<file path="src/rtl/m_dmux8way_buf.sv">
// m_dmux8way_buf: registered 1-to-8 word demux, one-entry buffer per channel, valid/ready on both sides
//   i_clk    rising-edge clock
//   i_rst_n  synchronous active-low reset
//   i_data   upstream word, routed to channel i_sel
//   i_sel    destination channel 0..7
//   i_valid  upstream word present
//   o_ready  upstream word can be taken this cycle (combinational in i_sel, i_ready)
//   o_data   channel k word on bits [k*WIDTH +: WIDTH]
//   o_valid  bit k: channel k buffer holds a word
//   i_ready  bit k: consumer k takes its word this cycle
//   o_count  words accepted since reset, wraps at 2^16
module m_dmux8way_buf #(
    parameter int WIDTH = 16
) (
    input  logic               i_clk,
    input  logic               i_rst_n,
    input  logic [WIDTH-1:0]   i_data,
    input  logic [2:0]         i_sel,
    input  logic               i_valid,
    output logic               o_ready,
    output logic [8*WIDTH-1:0] o_data,
    output logic [7:0]         o_valid,
    input  logic [7:0]         i_ready,
    output logic [15:0]        o_count
);
    logic [7:0]       full;
    logic [WIDTH-1:0] word [8];
    logic             accept;

    // a full channel still accepts when its consumer drains in the same cycle
    assign o_ready = ~full[i_sel] | i_ready[i_sel];
    assign accept  = i_valid & o_ready;
    assign o_valid = full;

    for (genvar g = 0; g < 8; g++) begin : g_out
        assign o_data[g*WIDTH +: WIDTH] = word[g];
    end

    always_ff @(posedge i_clk) begin
        if (!i_rst_n) begin
            full    <= '0;
            o_count <= '0;
            for (int k = 0; k < 8; k++) word[k] <= '0;
        end else begin
            if (accept) o_count <= o_count + 16'd1;
            for (int k = 0; k < 8; k++) begin
                if (accept && i_sel == 3'(k)) begin
                    word[k] <= i_data;
                    full[k] <= 1'b1;
                end else if (full[k] && i_ready[k]) begin
                    full[k] <= 1'b0;
                end
            end
        end
    end
endmodule

</file>
<file path="config.mk">
export PLATFORM = ihp-sg13g2
export DESIGN_NAME = m_dmux8way_buf
export DESIGN_NICKNAME = d
export VERILOG_FILES = /design/src/rtl/m_dmux8way_buf.sv
export SDC_FILE = /design/constraint.sdc
export NUM_CORES = 1
export LEC_CHECK = 0
export ABC_AREA = 0
export BUFFER_PORTS_ARGS = -buffer_cell sg13g2_buf_2
export CORE_MARGIN = 20
export CORE_UTILIZATION = 49
export DETAILED_ROUTE_END_ITERATION = 10
export PLACE_DENSITY = 0.78
export SLEW_MARGIN = 10
export SYNTH_ARGS = -nofsm -noshare
export SYNTH_HDL_FRONTEND = slang
export SYNTH_SLANG_ARGS = --single-unit
</file>
<file path="constraint.sdc">
create_clock -name i_clk -period 1.3 [get_ports i_clk]
set_clock_uncertainty 0.15 [all_clocks]
set_input_delay 0.065 -clock i_clk [delete_from_list [all_inputs] [get_ports i_clk]]
set_output_delay 0.065 -clock i_clk [all_outputs]
set_load 0.01 [all_outputs]
</file>
==> impl_metrics.env, run 1 <==
export IMPL_end_kind="flop"
export IMPL_post_synth_cell_area_avg_sq_um=19.42
export IMPL_crit_path_max_incr_delay_ns=0.21
export IMPL_routed_wl_mm=31.83
export IMPL_timing_rr_end="o_count[8]$_SDFFE_PN0P_"
export IMPL_startpoint="o_valid[3]$_SDFFE_PN0P_"
export IMPL_synth_most_common_cell="dfrbpq_1"
export IMPL_wl_per_cell_microns=28.14
export IMPL_num_rows=41
export IMPL_p_per_area_nw_per_um2=684.6
export IMPL_fill_cells=1043
export IMPL_grt_max_degree=17
export IMPL_ys_seq_area_share_pct=58.99
export IMPL_ys_top_cells_by_area="dfrbpq_1 59%, mux2_1 9.5%, a21oi_1 5.8%"
export IMPL_relSlewSlack_pct=92.75
export IMPL_synth_top_area_share_pct=58.99
export IMPL_grtUsageTotal_pct=10.40
export IMPL_routed_wl_metal3_mm=13.74
export IMPL_cts_buffer_depth=3
export IMPL_dr_total_vias=5894
export IMPL_finalWorstSetupSlack_ns=-0.04776
export IMPL_pwr_share_clk_pct=42.6
export IMPL_drv_slew=0
export IMPL_setup_viol=6
export IMPL_cts_buffers_inserted=49
export IMPL_cts_root_buffer="buf_8"
export IMPL_drv_fanout=1
export IMPL_critPathLaunchType="flop"
export IMPL_clk_latency_ns=0.37
export IMPL_layout_area_overhead_vs_synth_pct=43.78
export IMPL_comb_power_share_pct=5.2
export IMPL_place_ws_ns=-0.04121
export IMPL_placed_cells=1012
export IMPL_place_hpwl_mm=23.29
export IMPL_grt_overflow_total=0
export IMPL_ff_latch_area_sq_um=7457
export IMPL_synthFlopType="dfrbpq_1"
export IMPL_port_buffers=182
export IMPL_htree_levels=5
export IMPL_coreArea_sq_um=24850
export IMPL_antenna_found_initial=0
export IMPL_syn_inst=650
export IMPL_dieHeight_microns=200.5
export IMPL_endpoint="o_count[8]$_SDFFE_PN0P_"
export IMPL_viasPerCell=5.211
export IMPL_wl_metal4_microns=835
export IMPL_fin_crit_ns=1.348
export IMPL_peakVddDrop_uv=14780
export IMPL_gp_congestion=0.5362
export IMPL_cts_sinks=152
export IMPL_drtIter0Drc=362
export IMPL_rsz0062_at_grt="true"
export IMPL_crit_slowest_cell="mux4_1"
export IMPL_cts_tree="done"
export IMPL_drc=0
export IMPL_syn_area_sq_um=12620
export IMPL_path_cells="buf_8, nand2b_1, mux4_1, a22oi_1, buf_2, buf_1, o21ai_1, a21oi_1"
export IMPL_taps=0
export IMPL_yosysWarnings=1
export IMPL_max_cap_violations=0
export IMPL_cts_clk_slew_worst_paths_ns=0.03
export IMPL_die_w_microns=200.5
export IMPL_arrival_ns=1.44
export IMPL_layout_nets=1155
export IMPL_hold_ws_ns=0.03481
export IMPL_p_sw_mw=2.004
export IMPL_fmax_mhz=742.0
export IMPL_finalHoldViolCount=0
export IMPL_r2r_cells=8
export IMPL_violations="fanout limit, setup timing"
export IMPL_grt_pass1_wl_mm=45.65
export IMPL_post_route_period_util_pct=103.7
export IMPL_ys_top_cells_by_count="152 x dfrbpq_1, 81 x a21oi_1, 73 x nand2b_1"
export IMPL_status="complete, but fails checks"
export IMPL_ys_types=29
export IMPL_synth_seq_cells=152
export IMPL_fin_setup_tns_ns=-0.1085
export IMPL_num_antenna_cells=0
export IMPL_totalPowerFinal_mw=12.42
export IMPL_p_seq_share_pct=52.2
export IMPL_required_ns=1.39
export IMPL_instances_no_fill=1131
export IMPL_multiInputGateArea_sq_um=4656
export IMPL_p_leak_nw=566.1
export IMPL_drtAntennaViolNets=0
export IMPL_dr_pass1_iters=4
export IMPL_swShare_pct=16.13
export IMPL_rrSetupSlack_ns=-0.05
export IMPL_die_area_sq_um=40200
export IMPL_regToRegStartpoint="o_valid[3]$_SDFFE_PN0P_"
export IMPL_hold_class="primary input to flop"
export IMPL_start_util_pct=50.80
export IMPL_drive_gt1_share_pct=26.61
export IMPL_io_pins=183
export IMPL_synth_top_area_cell="dfrbpq_1"
export IMPL_critPathKind="flop to flop"
export IMPL_worst_pin_slew_ns=0.1817
export IMPL_grt_pass1_vias=5976
export IMPL_p_int_mw=10.42
export IMPL_path_max_fanout=8
export IMPL_metal2_length_mm=17.26
-- metal layers --
layer	global-route usage, %	vias up	part of all wire [%]
Metal1	-	3091	-
Metal2	26.64	2664	54
Metal3	16.05	139	43
Metal4	0.07778	0	2.6
Metal5	0	-	0
-- critical path: cells and delay by family, from the launching register on --
family / cells / cell delay (ns)
compound gates: 3 / 0.27
simple gates: 1 / 0.08
mux: 1 / 0.21
buf+inv: 3 / 0.32
flops: 1 / 0.19
-- kinds of logic after synthesis --
group	share of synthesized area, %
AO/OA/AOI/OAI	7.215
AND/OR/NAND/NOR	18.41
multiplexers	10.69
flip-flops	58.99
other	0.05750
buffers and inverters	4.398
XOR/XNOR	0.2300
-- registers in the layout, indices dropped and copies added (netlist names) --
signal,count
word,128
o_valid,8
o_count,16
-- worst min-delay path by stage --
stage | slack (ns) | cells after the start | endpoint | startpoint
2_1_floorplan | 0.08 | 2 | o_valid[4]$_SDFFE_PN0P_ | i_ready[4]
3_3_place_gp | 0.14 | 2 | word[1][54]$_DFFE_PP_ | word[1][54]$_DFFE_PP_
3_5_place_dp | 0.15 | 2 | word[1][37]$_DFFE_PP_ | word[1][37]$_DFFE_PP_
4_1_cts | -0.06 | 5 | o_count[14]$_SDFFE_PN0P_ | i_valid
5_1_grt | 0.02 | 7 | word[0][48]$_SDFFCE_PN0P_ | i_valid
6_report | 0.03 | 7 | word[0][48]$_SDFFCE_PN0P_ | i_valid
-- power groups by stage --
stage / sequential, mW / clock, mW / combinational (mW)
finish: 6.49 / 5.29 / 0.640
global route: 6.49 / 5.57 / 0.697
CTS: 6.49 / 5.32 / 0.616
detailed placement: 6.54 / 0 / 0.543
global placement: 6.54 / 0 / 0.537
floorplan: 6.55 / 0 / 0.293
-- what timing repair did --
action / 4_1_cts / 5_1_grt
endpoints found under the hold margin: 140 / 3
setup endpoints to repair: 9 / 66
hold buffers: 37 / 3
setup buffers: 15 / 9
pin swaps: 2 / 11
resized for setup: 10 / 17
-- layout make-up --
class	instances	area share [%]
sequential	152	41.09
multi-input combinational	429	25.65
timing repair buffer	329	18.26
clock buffer	49	8.288
tie	152	6.078
inverter	12	0.3899
clock inverter	8	0.2399
-- cell usage in the layout (no fill, tap or decap), types with 4 or more instances in the layout --
cell type,n
buf_1,69
a21oi_1,81
nand2_1,68
dfrbpq_1,146
dfrbpq_2,6
and2_1,67
nand2b_1,73
tiehi,152
or3_1,7
dlygate4sd3_1,39
o21ai_1,17
mux4_1,4
nor2b_2,7
buf_8,40
nor3_2,4
nand3_1,6
nand4_1,6
buf_4,13
nor2_1,4
buf_2,201
mux2_1,65
or3_2,6
inv_1,17
buf_16,16
-- stage by stage --
stage / util (%) / cell area [sq um]
after floorplan: - / 13720
after global routing: 73.05 / 18150
after global placement: 62.98 / 15650
final: 73.05 / 18150
after CTS: 72.24 / 17950
after detailed placement: 63.01 / 15650
No activity file was read; power rests on OpenSTA's default activity.
==> run 2, diff against run 1 <==
--- a/config.mk
+++ b/config.mk
@@ -11,6 +11,7 @@
 export CORE_UTILIZATION = 49
 export DETAILED_ROUTE_END_ITERATION = 10
 export PLACE_DENSITY = 0.78
+export SETUP_SLACK_MARGIN = 0.15
 export SLEW_MARGIN = 10
 export SYNTH_ARGS = -nofsm -noshare
 export SYNTH_HDL_FRONTEND = slang
==> constraint.sdc (replaced) <==
create_clock -name i_clk -period 1.3 [get_ports i_clk]
set_clock_uncertainty 0.15 [all_clocks]
set_input_delay 0.065 -clock i_clk [delete_from_list [all_inputs] [get_ports i_clk]]
set_output_delay 0.065 -clock i_clk [all_outputs]
set_load 0.005 [all_outputs]
==> run 2 against run 1 <==
Compared with the run above: the flow finishes with violations (hold timing, fanout limit, setup timing); core utilization increased by 3.5 points; clock-buffer cell count grew 2; global-route usage decreased by 0.41 points; sequential cell count did not move.
==> impl_metrics.env, run 2 (same netlist as run 1, synthesis figures left out) <==
export IMPL_grt_pass1_wl_mm=44.67
export IMPL_top_register="word"
export IMPL_p_sw_mw=1.964
export IMPL_drc=0
export IMPL_viasPerCell=5.245
export IMPL_drive_gt1_share_pct=35.04
export IMPL_place_hpwl_mm=22.29
export IMPL_worst_pin_slew_ns=0.2221
export IMPL_antenna_found_initial=0
export IMPL_final_cell_mix="198 x buf_2, 152 x tiehi, 141 x dfrbpq_1"
export IMPL_largest_reg_flops=128
export IMPL_drv_slew=0
export IMPL_grt_overflow_total=0
export IMPL_dr_total_vias=5927
export IMPL_peakVddDrop_uv=12980
export IMPL_fin_crit_ns=1.307
export IMPL_required_ns=1.09
export IMPL_die_area_sq_um=40200
export IMPL_num_antenna_cells=0
export IMPL_taps=0
export IMPL_layout_area_overhead_vs_synth_pct=50.74
export IMPL_max_cap_violations=0
export IMPL_cts_clk_slew_worst_paths_ns=0.03
export IMPL_cts_tree="done"
export IMPL_routed_wl_mm=31.72
export IMPL_gr_usage_metal2_pct=25.44
export IMPL_critPathKind="flop to output port"
export IMPL_swShare_pct=15.80
export IMPL_hold_class="primary input to flop"
export IMPL_final_core_util_pct=76.58
export IMPL_die_w_microns=200.5
export IMPL_htree_levels=5
export IMPL_metal4_usage_pct=0.2556
export IMPL_dieHeight_microns=200.5
export IMPL_clk_latency_ns=0.36
export IMPL_coreArea_sq_um=24850
export IMPL_dr_pass1_iters=5
export IMPL_grt_busiest_layer="Metal2"
export IMPL_cts_hold_buffers=26
export IMPL_post_route_period_util_pct=100.6
export IMPL_grt_use_metal3_pct=15.40
export IMPL_finalWorstSetupSlack_ns=-0.007465
export IMPL_layout_nets=1152
export IMPL_fin_setup_tns_ns=-0.007465
export IMPL_drtAntennaViolNets=0
export IMPL_crit_slowest_cell="mux4_1"
export IMPL_final_common_cell="buf_2"
export IMPL_rsz0062_at_grt="true"
export IMPL_grt_max_degree=17
export IMPL_path_cells="nor2b_2, mux4_1, mux2_2, inv_2, buf_2"
export IMPL_cts_sinks=152
export IMPL_port_buffers=182
export IMPL_io_pins=183
export IMPL_cts_buffer_depth=3
export IMPL_end_kind="output port"
export IMPL_cts_buffers_inserted=49
export IMPL_setup_viol=1
export IMPL_path_max_fanout=2
export IMPL_p_int_mw=10.46
export IMPL_drtIter0Drc=318
export IMPL_fmax_mhz=764.8
export IMPL_wl_per_cell_microns=28.07
export IMPL_crit_path_max_incr_delay_ns=0.20
export IMPL_arrival_ns=1.09
export IMPL_critPathLaunchType="flop"
export IMPL_comb_power_share_pct=5.3
export IMPL_p_per_area_nw_per_um2=653.2
export IMPL_hold_ws_ns=-0.1138
export IMPL_grtUsageTotal_pct=9.995
export IMPL_finalHoldViolCount=2
export IMPL_num_rows=41
export IMPL_drv_fanout=1
export IMPL_p_leak_nw=538.1
export IMPL_gp_congestion=0.5328
export IMPL_cts_root_buffer="buf_8"
export IMPL_violations="hold timing, fanout limit, setup timing"
export IMPL_pwr_share_clk_pct=42.4
export IMPL_status="complete, but fails checks"
export IMPL_grt_pass1_vias=6042
export IMPL_place_ws_ns=-0.01535
export IMPL_relSlewSlack_pct=91.14
export IMPL_start_util_pct=50.80
export IMPL_p_seq_share_pct=52.2
-- run 2: worst paths after layout --
check | end | slack, ns | depth (start not counted) | startpoint
setup / recovery | o_ready | -0.007 | 5 | o_valid[5]$_SDFFE_PN0P_
hold / removal | o_valid[6]$_SDFFE_PN0P_ | -0.11 | 5 | i_ready[6]
setup reg to reg | word[1][21]$_SDFFCE_PN0P_ | 0 | 8 | o_valid[5]$_SDFFE_PN0P_
hold reg to reg | word[0][62]$_SDFFCE_PN0P_ | 0.15 | 2 | word[0][62]$_SDFFCE_PN0P_
-- run 2: routing by layer --
layer	vias to the layer above	wire length, microns
Metal5	-	0
Metal4	0	931
Metal3	140	13250
Metal2	2689	17540
Metal1	3098	-
-- run 2: through the flow --
step,power [mW],std cells,area (sq um)
global route,12.74,1130,19030
finish,12.43,1130,19030
floorplan,6.832,801,13730
CTS,12.39,1116,18190
detailed placement,7.051,1007,15650
global placement,7.042,1007,15650
-- run 2: what timing repair did --
item / 4_1_cts / 5_1_grt
setup buffers: 24 / 14
endpoints found under the hold margin: 138 / 3
gates cloned: 0 / 0
resized for setup: 59 / 120
pin swaps: 12 / 50
setup endpoints to repair: 76 / 144
-- run 2: critical path: cells and delay by family (launching register included) --
family / cells / cell delay (ns)
flops: 1 / 0.19
mux: 2 / 0.35
simple gates: 1 / 0.09
buf+inv: 2 / 0.10
-- run 2: final cells by class --
class                   instances  area [sq um]
clock inverters                 8         43.55
inverters                      12         70.76
repair buffers                326          3876
clock buffers                  51          1519
fillers                       977          5819
tie cells                     152          1103
multi-input cells             429          4950
flip-flops and latches        152          7466
-- run 2: power groups by stage --
stage               sequential [mW]  clock, mW  combinational [mW]
floorplan                      6.54          0               0.293
global placement               6.54          0               0.500
detailed placement             6.55          0               0.505
CTS                            6.49       5.31               0.589
global route                   6.50       5.52               0.721
finish                         6.49       5.27               0.664
